==> config.mk <==
export PLATFORM = ihp-sg13g2
export DESIGN_NAME = branch_control
export DESIGN_NICKNAME = d
export VERILOG_FILES = /design/src/rtl/branch_control.sv
export SDC_FILE = /design/constraint.sdc
export NUM_CORES = 1
export LEC_CHECK = 0
export ABC_AREA = 1
export BUFFER_PORTS_ARGS = -buffer_cell sg13g2_buf_2
export CAP_MARGIN = 20
export CORE_ASPECT_RATIO = 1.2
export CORE_MARGIN = 30
export CORE_UTILIZATION = 35
export DETAILED_ROUTE_END_ITERATION = 6
export PLACE_DENSITY = 0.59
export SETUP_SLACK_MARGIN = 0.05
export SYNTH_ARGS = -nofsm -noshare
export SYNTH_HDL_FRONTEND = slang
export SYNTH_SLANG_ARGS = --single-unit
export TNS_END_PERCENT = 10
==> constraint.sdc <==
create_clock -name clk -period 2.3 [get_ports clk]
set_input_delay 0 -clock clk [delete_from_list [all_inputs] [get_ports clk]]
set_output_delay 0 -clock clk [all_outputs]
set_load 0.02 [all_outputs]
==> src/rtl/branch_control.sv <==
// Branch resolution: funct3 + ALU flags -> taken decision, plus stats.
// Ports: clk, rst, B_control, Z/O/C/Nflag, Branch -> BranchTaken(_q),
//        branch_illegal, branch_count, taken_count.
module branch_control (
    input  logic        clk,
    input  logic        rst,
    input  logic [2:0]  B_control,
    input  logic        Zflag,
    input  logic        Oflag,
    input  logic        Cflag,
    input  logic        Nflag,
    input  logic        Branch,
    output logic        BranchTaken,
    output logic        BranchTaken_q,
    output logic        branch_illegal,
    output logic [31:0] branch_count,
    output logic [31:0] taken_count
);

    logic        cond;
    logic        reserved;
    logic [31:0] branch_count_d;
    logic [31:0] taken_count_d;

    always_comb begin
        cond = 1'b0;
        case (B_control)
            3'b000:  cond = Zflag;
            3'b001:  cond = ~Zflag;
            3'b100:  cond = Nflag ^ Oflag;
            3'b101:  cond = ~(Nflag ^ Oflag);
            3'b110:  cond = ~Cflag;
            3'b111:  cond = Cflag;
            default: cond = 1'b0;
        endcase
    end

    assign reserved       = (B_control == 3'b010) | (B_control == 3'b011);
    assign BranchTaken    = Branch & cond;
    assign branch_illegal = Branch & reserved;

    // Next-count nets kept separate from the registers.
    assign branch_count_d = branch_count + {31'd0, Branch};
    assign taken_count_d  = taken_count + {31'd0, BranchTaken};

    always_ff @(posedge clk) begin
        if (rst) begin
            BranchTaken_q <= 1'b0;
            branch_count  <= 32'd0;
            taken_count   <= 32'd0;
        end else begin
            BranchTaken_q <= BranchTaken;
            branch_count  <= branch_count_d;
            taken_count   <= taken_count_d;
        end
    end

endmodule

======== After elaboration in Yosys (flattened, before gate mapping) ========
Index checks and enable logic that the tools add are counted.
operators by class
  $add $sub $neg .......................... 2
  multipliers ............................. 0
  divide/modulo/power cells ............... 0
  $lt $le $gt $ge ......................... 0
  equal/unequal tests ..................... 7
  shift-type cells ........................ 0
  mux-type cells .......................... 1
  bitwise operators ....................... 7
  reductions and logical operators ........ 1
operators by type and width
  cell                                            count
  adder 32 x 1 -> 32 bit                          2
  == test 3 bit (second input constant)           4
  == test 3 x 2 -> 1 bit (second input constant)  2
  case mux 1 bit (6 select lines)                 1
  == test 3 x 1 -> 1 bit (second input constant)  1
  zero test 3 bit                                 1
  inverter 1 bit                                  3
  bitwise AND 1 bit                               2
  OR 1 bit                                        1
  bitwise XOR 1 bit                               1
word-level totals
  bits in registers ....................... 65
  bits in latches ......................... 0
  memory bits (writable) .................. 0
  bits in read-only memories .............. 0
  input port bits ......................... 10
  memories ................................ 0

======== Depth between registers and ports, before layout ========
Gate-level depths: netlist of the first run.
  depth after elaboration ................. 5
  depth in mapped cells ................... 24

======== Least setup slack after synthesis of the first run ========
Ideal clock, no wire load.
  kind .................................... register to register
  start ................................... register branch_count[0]
  end ..................................... register branch_count[31]
  library setup time ...................... 119 ps
  arrival time ............................ 2345 ps
  data required time ...................... 2181 ps
  path slack .............................. -164 ps
  cell stages (with the launch flop) ...... 25
  path buffers ............................ 0
  clock period less this slack ............ 2464 ps
  cell sequence ........................... dfrbpq_1 > nand2_2 > nor2b_2 > nand2_2 > nor2b_2 > nand2_2 > nor2b_2 > nand2_2 > nor2b_2 > nand2_2 > nor2b_2 > nand2_2 > nor2b_2 > nand2_2 > nor2b_2 > nand4_1 > nor3_2 > nand4_1 > nor3_2 > nand4_1 > nor3_2 > nand2_2 > nor2b_2 > nor2_1 > nor2_2
between the ends
  cells in the longest elaborated chain, start to end .. 1
ends and longest elaborated chain
  item                    RTL line  RTL
  start, declared         16        output logic [31:0] branch_count,
  start signal, assigned  53        branch_count <= branch_count_d;
  adder 32 x 1 -> 32 bit  43        assign branch_count_d = branch_count + {31'd0, Branch};
Every way passes these cells.
A chain may end at the register's enable or synchronous reset.

======== Worst setup path in the final report of the first run ========
Ends and elaborated chain as after synthesis.

==> results of run 1 <==
cell usage after synthesis:
master / count
nor3_2: 8
a21oi_1: 2
nor2_2: 2
nor4_1: 1
a221oi_1: 1
dfrbpq_1: 65
nand2_1: 35
o21ai_1: 1
nor2b_2: 8
nand2_2: 8
nor2_1: 73
nand3b_1: 1
tiehi: 1
nand2b_1: 2
nand4_1: 6
nand3_1: 10
buf_1: 7
nor2b_1: 5
nor3_1: 61
and2_1: 1
inv_1: 61
sequential cells by signal (all words and copies together) (netlist names):
name / count
branch_count: 32
taken_count: 32
BranchTaken_q: 1
area by class of cell:
cell class                 instances  area [sq um]
fill                             974          8080
timing repair buffer             116          1020
tie                               65           472
clock inverter                    15          81.6
sequential                        65          3190
inverter                          61           334
multi-input combinational        225          1990
clock buffer                      17           392
power groups by stage:
stage	logic, W	clock network, W	registers, W
6_report	0.0000620	0.000882	0.00154
5_1_grt	0.0000709	0.000951	0.00154
4_1_cts	0.0000619	0.000905	0.00154
3_5_place_dp	0.0000576	0	0.00155
3_3_place_gp	0.0000567	0	0.00155
2_1_floorplan	0.0000319	0	0.00156
routing by layer:
metal	GRT usage [%]	wire (microns)	vias to the layer above
Metal2	12.2	6680	1067
Metal4	0	133	0
Metal5	0	0	-
Metal3	6.31	4220	27
Metal1	-	-	1527
worst min-delay path by stage:
stage / depth (start not counted) / to / slack [ns]
finish: 6 / taken_count[3]$_SDFF_PP0_ / 0.06
global route: 6 / taken_count[3]$_SDFF_PP0_ / 0.08
CTS: 6 / taken_count[3]$_SDFF_PP0_ / 0.05
detailed placement: 2 / BranchTaken_q$_SDFF_PP0_ / 0.18
global placement: 2 / BranchTaken_q$_SDFF_PP0_ / 0.17
floorplan: 1 / branch_illegal / 0.06
worst max-delay path: stages, from the launching register on:
cell and delay, ns:
dfrbpq_2 0.19, nand2_2 0.05, nor2b_2 0.08, nand2_2 0.07, nor2b_2 0.07, nand2_2 0.06
nor2b_2 0.06, nand2_2 0.06, nor2b_2 0.06, nand2_2 0.06, nor2b_2 0.06, nand2_2 0.06
nor2b_2 0.07, nand2_2 0.06, nor2b_2 0.06, nand4_1 0.14, nor3_2 0.11, nand4_1 0.16
nor3_2 0.12, nand4_1 0.16, nor3_2 0.18, nand2_2 0.10, nor2b_2 0.09, nor2_2 0.05
nor2_2 0.05
kinds of logic (layout without fill, tap and decap cells):
family / count (synthesis) / after routing / share of synthesized area [%]
buffers and inverters: 68 / 209 / 6.90
DFF: 65 / 65 / 57.4
AOI/OAI and AO/OA: 4 / 4 / 0.752
and+or+nand+nor: 221 / 221 / 34.8
other: 1 / 65 / 0.131
metrics by stage:
step,utilization [%],std cells,hold WS (ns)
2_1_floorplan,-,423,0.0603
3_3_place_gp,44.5,528,0.170
3_5_place_dp,44.5,528,0.180
4_1_cts,48.0,564,0.0476
5_1_grt,48.0,564,0.0763
6_report,48.0,564,0.0631
repair_timing:
| item | 4_1_cts | 5_1_grt |
|---|---|---|
| hold endpoints to repair | 10 | 0 |
| pin swaps | 1 | 1 |
| endpoints found under the setup margin | 4 | 14 |
| gates resized for setup | 2 | 3 |
| hold buffers | 4 | 0 |
==> impl_metrics.json, run 1 <==
{
  "status": "finished, violations left",
  "violations": "fanout limit, setup timing",
  "crit_fanout": 4,
  "grt_pass1_wl_mm": 16.9,
  "synthCells": 359,
  "reg2reg_from": "branch_count[0]$_SDFF_PP0_",
  "grt_pass1_vias": 2631,
  "slew_headroom_pct": 92.2,
  "die_y_microns": 198,
  "cts_buffers": 17,
  "via_count": 2621,
  "drt_iter0_drc": 108,
  "cp-startpoint": "branch_count[0]$_SDFF_PP0_",
  "htreeDepth": 4,
  "p_per_area_nw_per_um2": 332,
  "clk_transition_reported_paths_ns": 0.03,
  "wl_per_cell_microns": 19.6,
  "drive_gt1_share_pct": 22.0,
  "die_w_microns": 175,
  "p_total_w": 0.00248,
  "syn-cell-area_sq_um": 5550,
  "synth.distinct_cells": 21,
  "dieArea_sq_um": 34600,
  "worst_slew_pin_slew_ns": 0.194,
  "cts_tree": "built",
  "pwr-share-comb_pct": 2.5,
  "final_net_count": 561,
  "ys.warnings.count": 1,
  "cp-start-kind": "flop",
  "start_util_pct": 35.7,
  "placed_area_sq_um": 6910,
  "design.core.area_sq_um": 15500,
  "worst_slack_ns": -0.0273,
  "grt_setup_unrepaired": "yes",
  "p_clk_share_pct": 35.5,
  "hold_violations": 0,
  "layout_common_cells": "76 x buf_2, 75 x inv_1, 71 x nor2_1",
  "first_pass_iters": 4,
  "portBuffers": 76,
  "p_leak_nw": 530,
  "cts.sinks": 65,
  "grt_max_degree": 17,
  "grt_overflow_total": 0,
  "pin_count": 77,
  "fin_area_sq_um": 7470,
  "dpl.hpwl_mm": 9.08,
  "cts_max_path_buffers": 2,
  "slew_viol_final": 0,
  "final_common_cell": "buf_2",
  "p_int_w": 0.00210,
  "worst_r2r_path_depth": 24,
  "rr_endpoint": "branch_count[31]$_SDFF_PP0_",
  "gp_congestion": 0.510,
  "clkLatencyLatePin_ns": 0.33,
  "yosysSeqAreaShare_pct": 57.4,
  "synth.top_cell.area_share_pct": 57.4,
  "hp-start": "Branch",
  "min_period_ns": 2.33,
  "drv_fanout": 1,
  "synth_area_leaders": "dfrbpq_1 57%, nor3_1 10%, nor2_1 9.6%",
  "peakVddDrop_mv": 5.18,
  "vias_per_cell": 4.65,
  "cts_root_buffer": "buf_4",
  "tns_ns": -0.0434,
  "antenna_found_initial": 0,
  "r2r_setup_slack_ns": -0.03,
  "crit_arrival_ns": 2.54,
  "grt_use_total_pct": 4.45,
  "avgSynthCellArea_sq_um": 15.5,
  "drv_cap": 0,
  "preCtsSetupSlack_ns": -0.0589,
  "hold_path.class": "in -> reg",
  "yosysTopAreaCell": "dfrbpq_1",
  "tap_cells": 0,
  "endpoint_kind": "flop",
  "setup_violations": 2,
  "max_clock_freq_mhz": 430,
  "cp.required_ns": 2.51,
  "switching_share_pct": 15.4,
  "p_switching_w": 0.000381,
  "power_frac_seq_pct": 62.0,
  "skew_ns": 0.00393,
  "routed_wl_mm": 11.0,
  "fin_crit_sh_pct": 101,
  "antenna_left": 0,
  "path_class": "reg -> reg",
  "diodes": 0,
  "drc": 0,
  "cts_setup_buffers": 0,
  "row_count": 36,
  "synthToLayoutAreaGrowth_pct": 34.6,
  "ys_ff_latch": 65,
  "crit_end": "branch_count[31]$_SDFF_PP0_"
}
Note: power is estimated with default switching activity, not from simulation.
==> inputs of run 2 (changes only) <==
==> constraint.sdc (replaced) <==
create_clock -name clk -period 2.1 [get_ports clk]
set_input_delay 0 -clock clk [delete_from_list [all_inputs] [get_ports clk]]
set_output_delay 0 -clock clk [all_outputs]
set_load 0.02 [all_outputs]
==> impl_metrics.json, run 2 (synthesis gave the netlist of run 1 again) <==
{
  "top_layer_used": "Metal4",
  "setup_violations": 7,
  "cp.required_ns": 2.32,
  "cp-start-kind": "flop",
  "die_y_microns": 198,
  "drc": 0,
  "dp.cells": 552,
  "grt_overflow_total": 0,
  "multi_input_area_sq_um": 2020,
  "reg2reg_from": "branch_count[0]$_SDFF_PP0_",
  "fin_crit_sh_pct": 111,
  "worst_slack_ns": -0.232,
  "drv_cap": 0,
  "endpoint_kind": "flop",
  "layout_common_cells": "77 x buf_2, 72 x inv_1, 69 x nor2_1",
  "min_period_ns": 2.33,
  "portBuffers": 76,
  "path_class": "reg -> reg",
  "grt_use_total_pct": 4.68,
  "row_count": 36,
  "cts_root_buffer": "buf_4",
  "hold_violations": 0,
  "crit_fanout": 4,
  "cts_buffers": 17,
  "worst_slew_pin_slew_ns": 0.193,
  "wl_per_cell_microns": 19.4,
  "final_net_count": 589,
  "p_leak_nw": 514,
  "rr_endpoint": "branch_count[31]$_SDFF_PP0_",
  "violations": "fanout limit, setup timing",
  "clk_transition_reported_paths_ns": 0.03,
  "preCtsSetupSlack_ns": -0.243,
  "final_common_cell": "buf_2",
  "grt_max_degree": 17,
  "diodes": 0,
  "htreeDepth": 4,
  "via_count": 2674,
  "fin_cells": 592,
  "status": "finished, violations left",
  "cts_tree": "built",
  "max_clock_freq_mhz": 429,
  "dr_wl_metal4_microns": 28,
  "slew_headroom_pct": 92.3,
  "die_w_microns": 175,
  "route.metal3.wl_mm": 4.24,
  "crit_end": "branch_count[31]$_SDFF_PP0_",
  "ff_latch_area_sq_um": 3190,
  "antenna_left": 0,
  "design.core.area_sq_um": 15500,
  "drt_iter0_drc": 99,
  "antenna_found_initial": 0,
  "metal2_length_mm": 7.22,
  "routed_wl_mm": 11.5,
  "grt_setup_unrepaired": "yes",
  "dpl.hpwl_mm": 9.37,
  "drive_gt1_share_pct": 23.0,
  "skew_ns": 0.00340,
  "cts.sinks": 65,
  "p_per_area_nw_per_um2": 353,
  "clkLatencyLatePin_ns": 0.33,
  "worst_r2r_path_depth": 24,
  "grt_pass1_wl_mm": 17.9,
  "peakVddDrop_mv": 8.40,
  "grt_pass1_vias": 2758,
  "start_util_pct": 35.7,
  "r2r_setup_slack_ns": -0.23,
  "tap_cells": 0,
  "crit_arrival_ns": 2.55,
  "dieArea_sq_um": 34600,
  "first_pass_iters": 4,
  "synthToLayoutAreaGrowth_pct": 39.1,
  "drv_fanout": 1,
  "gp_congestion": 0.510,
  "vias_per_cell": 4.52,
  "pin_count": 77,
  "cts_max_path_buffers": 2,
  "hold_path.class": "in -> reg",
  "tns_ns": -0.884,
  "reg_top3": "branch_count x32, taken_count x32, BranchTaken_q x1",
  "final.fill_count": 965,
  "cp-startpoint": "branch_count[0]$_SDFF_PP0_",
  "slew_viol_final": 0
}
-- run 2: cell count changes in the layout (fill, tap and decap cells not counted), sizes merged --
cell,change
buf,+28
-- run 2: final cells by class --
class / count / area share, %
Tie cell: 65 / 6.11
Multi-Input combinational cell: 225 / 26.2
Clock inverter: 15 / 1.06
Timing Repair Buffer: 144 / 15.8
Clock buffer: 17 / 5.08
Sequential cell: 65 / 41.3
Inverter: 61 / 4.40
-- run 2: critical path, stage by stage, from the launching register on --
cell and delay [ns]:
dfrbpq_2 0.19, nand2_2 0.06, nor2b_2 0.08, nand2_2 0.07, nor2b_2 0.07, nand2_2 0.06, nor2b_2 0.06, nand2_2 0.06
nor2b_2 0.06, nand2_2 0.06, nor2b_2 0.06, nand2_2 0.06, nor2b_2 0.06, nand2_2 0.06, nor2b_2 0.05, nand4_1 0.14
nor3_2 0.10, nand4_1 0.16, nor3_2 0.12, nand4_1 0.17, nor3_2 0.18, nand2_2 0.10, nor2b_2 0.09, nor2_2 0.05
nor2_2 0.05
-- run 2: power by group --
part,internal (W),switching (W)
sequential,0.00168,0.00000166
clock,0.000595,0.000369
combinational,0.0000258,0.0000480
-- run 2: layer usage --
layer,vias up,track usage (%)
Metal3,9,6.46
Metal1,1578,-
Metal4,0,0
Metal2,1087,13.0
Metal5,-,0
-- run 2: timing repair --
item | 4_1_cts | 5_1_grt
hold endpoints to repair | 9 | 0
pin swaps | 1 | 2
setup buffers | 0 | 4
setup endpoints to repair | 14 | 23
hold buffers | 4 | 0
gates resized for setup | 2 | 15
-- run 2: worst min-delay path by stage --
stage | startpoint | endpoint | slack [ns] | cells after the start
2_1_floorplan | B_control[2] | branch_illegal | 0.06 | 1
5_1_grt | Branch | branch_count[3]$_SDFF_PP0_ | 0.02 | 7
4_1_cts | Branch | branch_count[3]$_SDFF_PP0_ | 0.008 | 7
3_5_place_dp | rst | BranchTaken_q$_SDFF_PP0_ | 0.17 | 2
3_3_place_gp | rst | BranchTaken_q$_SDFF_PP0_ | 0.17 | 2
6_report | Branch | branch_count[3]$_SDFF_PP0_ | 0.03 | 7
-- run 2: through the flow --
step           utilization (%)  hold WS (ns)  power (W)  instance area [sq um]
5_1_grt                   49.6        0.0175    0.00282                   7710
3_5_place_dp              45.6         0.171    0.00177                   7090
2_1_floorplan                -        0.0603    0.00174                   6010
6_report                  49.6        0.0307    0.00272                   7710
4_1_cts                   49.1       0.00827    0.00275                   7640
3_3_place_gp              45.6         0.172    0.00177                   7090
==> inputs of run 3 (changes only) <==
--- a/config.mk
+++ b/config.mk
@@ -14,6 +14,7 @@
 export DETAILED_ROUTE_END_ITERATION = 6
 export PLACE_DENSITY = 0.59
 export SETUP_SLACK_MARGIN = 0.05
+export SKIP_LAST_GASP = 1
 export SYNTH_ARGS = -nofsm -noshare
 export SYNTH_HDL_FRONTEND = slang
 export SYNTH_SLANG_ARGS = --single-unit
==> impl_metrics.json, run 3 (synthesis gave the netlist of run 1 again) <==
{
  "drt_iter0_drc": 100,
  "cts.sinks": 65,
  "slew_viol_final": 0,
  "slowest_delay_ns": 0.19,
  "via_count": 2677,
  "metal4_usage_pct": 0,
  "tap_cells": 0,
  "start_util_pct": 35.7,
  "grt_pass1_wl_mm": 17.9,
  "status": "finished, violations left",
  "final.fill_count": 965,
  "grt_busiest_layer": "Metal2",
  "cp_slowest_cell": "dfrbpq_2",
  "hold_path.class": "in -> reg",
  "grt_use_total_pct": 4.68,
  "p_leak_nw": 518,
  "worst_slack_ns": -0.209,
  "dieArea_sq_um": 34600,
  "final_net_count": 589,
  "holdWs_ns": 0.0304,
  "worst_slew_pin_slew_ns": 0.193,
  "design.core.area_sq_um": 15500,
  "vias_per_cell": 4.52,
  "drc": 0,
  "antenna_found_initial": 0,
  "portBuffers": 76,
  "use_metal2_pct": 13.0,
  "antenna_left": 0,
  "reg_top3": "branch_count x32, taken_count x32, BranchTaken_q x1",
  "slew_headroom_pct": 92.3,
  "grt_max_degree": 17,
  "grt_pass1_vias": 2761,
  "peakVddDrop_mv": 8.39,
  "wl_per_cell_microns": 19.4,
  "cts_max_path_buffers": 2,
  "crit_arrival_ns": 2.52,
  "pin_count": 77,
  "drv_fanout": 1,
  "endpoint_kind": "flop",
  "synthToLayoutAreaGrowth_pct": 38.1,
  "cts_tree": "built",
  "min_period_ns": 2.31,
  "cpMostUsedCell": "nand2_2",
  "gp_congestion": 0.510,
  "grt_overflow_total": 0,
  "p_total_w": 0.00272,
  "p_per_area_nw_per_um2": 355,
  "row_count": 36,
  "routed_wl_mm": 11.5,
  "crit_fanout": 4,
  "grt_use_metal3_pct": 6.46,
  "htreeDepth": 4,
  "dpl.hpwl_mm": 9.37,
  "diodes": 0,
  "cp.required_ns": 2.31,
  "fin_crit_sh_pct": 110,
  "cp-start-kind": "flop",
  "die_w_microns": 175,
  "layout_common_cells": "76 x inv_1, 76 x buf_2, 72 x nor2_1",
  "drive_gt1_share_pct": 20.4,
  "crit_chain": "nand2_2 -> nor2b_2 -> nand2_2 -> nor2b_2 -> nand2_2 -> nor2b_2 -> nand2_2 -> nor2b_2 -> nand2_2 -> nor2b_2 -> nand2_2 -> nor2b_2 -> nand2_2 -> nor2b_2 -> nand4_1 -> nor3_2 -> nand4_1 -> nor3_2 -> nand4_1 -> nor3_2 -> nand2_2 -> inv_1 -> nor2_1 -> nor3_2",
  "grt_setup_unrepaired": "yes",
  "hold_violations": 0,
  "cts_root_buffer": "buf_4",
  "setup_violations": 7,
  "die_y_microns": 198,
  "clk_transition_reported_paths_ns": 0.03,
  "drv_cap": 0,
  "max_clock_freq_mhz": 433,
  "first_pass_iters": 4,
  "skew_ns": 0.00338,
  "cts_buffers": 17,
  "violations": "fanout limit, setup timing",
  "clkLatencyLatePin_ns": 0.33,
  "path_class": "reg -> reg"
}
run 3: changes by cell type in the layout (fill, tap and decap cells not counted):
cell     before  now
buf_1        63   64
buf_2        77   76
inv_1        72   76
inv_2         4    0
nand2_1      31   35
nand2_2      12    8
nor2_1       69   72
nor2_2        6    3
nor3_1       58   61
nor3_2       11    8
run 3: worst paths after layout:
| path | from | endpoint | slack (ns) | cells after the start |
|---|---|---|---|---|
| setup / recovery | branch_count[0]$_SDFF_PP0_ | branch_count[30]$_SDFF_PP0_ | -0.21 | 24 |
| hold reg to reg | taken_count[30]$_SDFF_PP0_ | taken_count[30]$_SDFF_PP0_ | 0.30 | 2 |
| setup reg to reg | branch_count[0]$_SDFF_PP0_ | branch_count[30]$_SDFF_PP0_ | -0.21 | 24 |
| hold / removal | Branch | branch_count[3]$_SDFF_PP0_ | 0.03 | 7 |
run 3: stage by stage:
step	setup WS [ns]	cells	area (sq um)	TNS (ns)	util (%)
4_1_cts	-0.256	588	7620	-1.09	49.0
6_report	-0.209	592	7660	-0.968	49.3
2_1_floorplan	-0.364	423	6010	-1.55	-
3_5_place_dp	-0.243	552	7090	-2.37	45.6
3_3_place_gp	-0.177	552	7090	-1.54	45.6
5_1_grt	-0.508	592	7660	-4.74	49.3
run 3: area by class of cell:
class	count	area, sq um	share of cell area, %
Sequential cell	65	3190	41.6
Multi-Input combinational cell	225	1980	25.8
Timing Repair Buffer	144	1220	15.9
Tie cell	65	472	6.16
Clock buffer	17	392	5.12
Inverter	61	332	4.34
Clock inverter	15	81.6	1.07
run 3: repair_timing:
| item | CTS | global route |
|---|---|---|
| pin swaps | 0 | 0 |
| setup buffers | 0 | 4 |
| endpoints found under the setup margin | 14 | 22 |
| hold buffers | 4 | 0 |
| gates resized for setup | 0 | 2 |
| endpoints found under the hold margin | 9 | 0 |
run 3: layer usage:
layer	wire [microns]	share of wire, %	up-vias
Metal4	31	0.27	0
Metal3	4230	37	14
Metal1	-	-	1578
Metal2	7200	63	1085
Metal5	0	0	-
run 3: where the power goes:
group	switching [W]	internal, W
sequential	0.00000171	0.00168
combinational	0.0000478	0.0000258
clock	0.000369	0.000595
total	0.000419	0.00230
run 3: worst max-delay path: cells and delay by family, from the launching register on:
| kind | cells | cell delay (ns) |
|---|---|---|
| DFF | 1 | 0.19 |
| buffers and inverters | 1 | 0.06 |
| and+or+nand+nor | 23 | 1.93 |
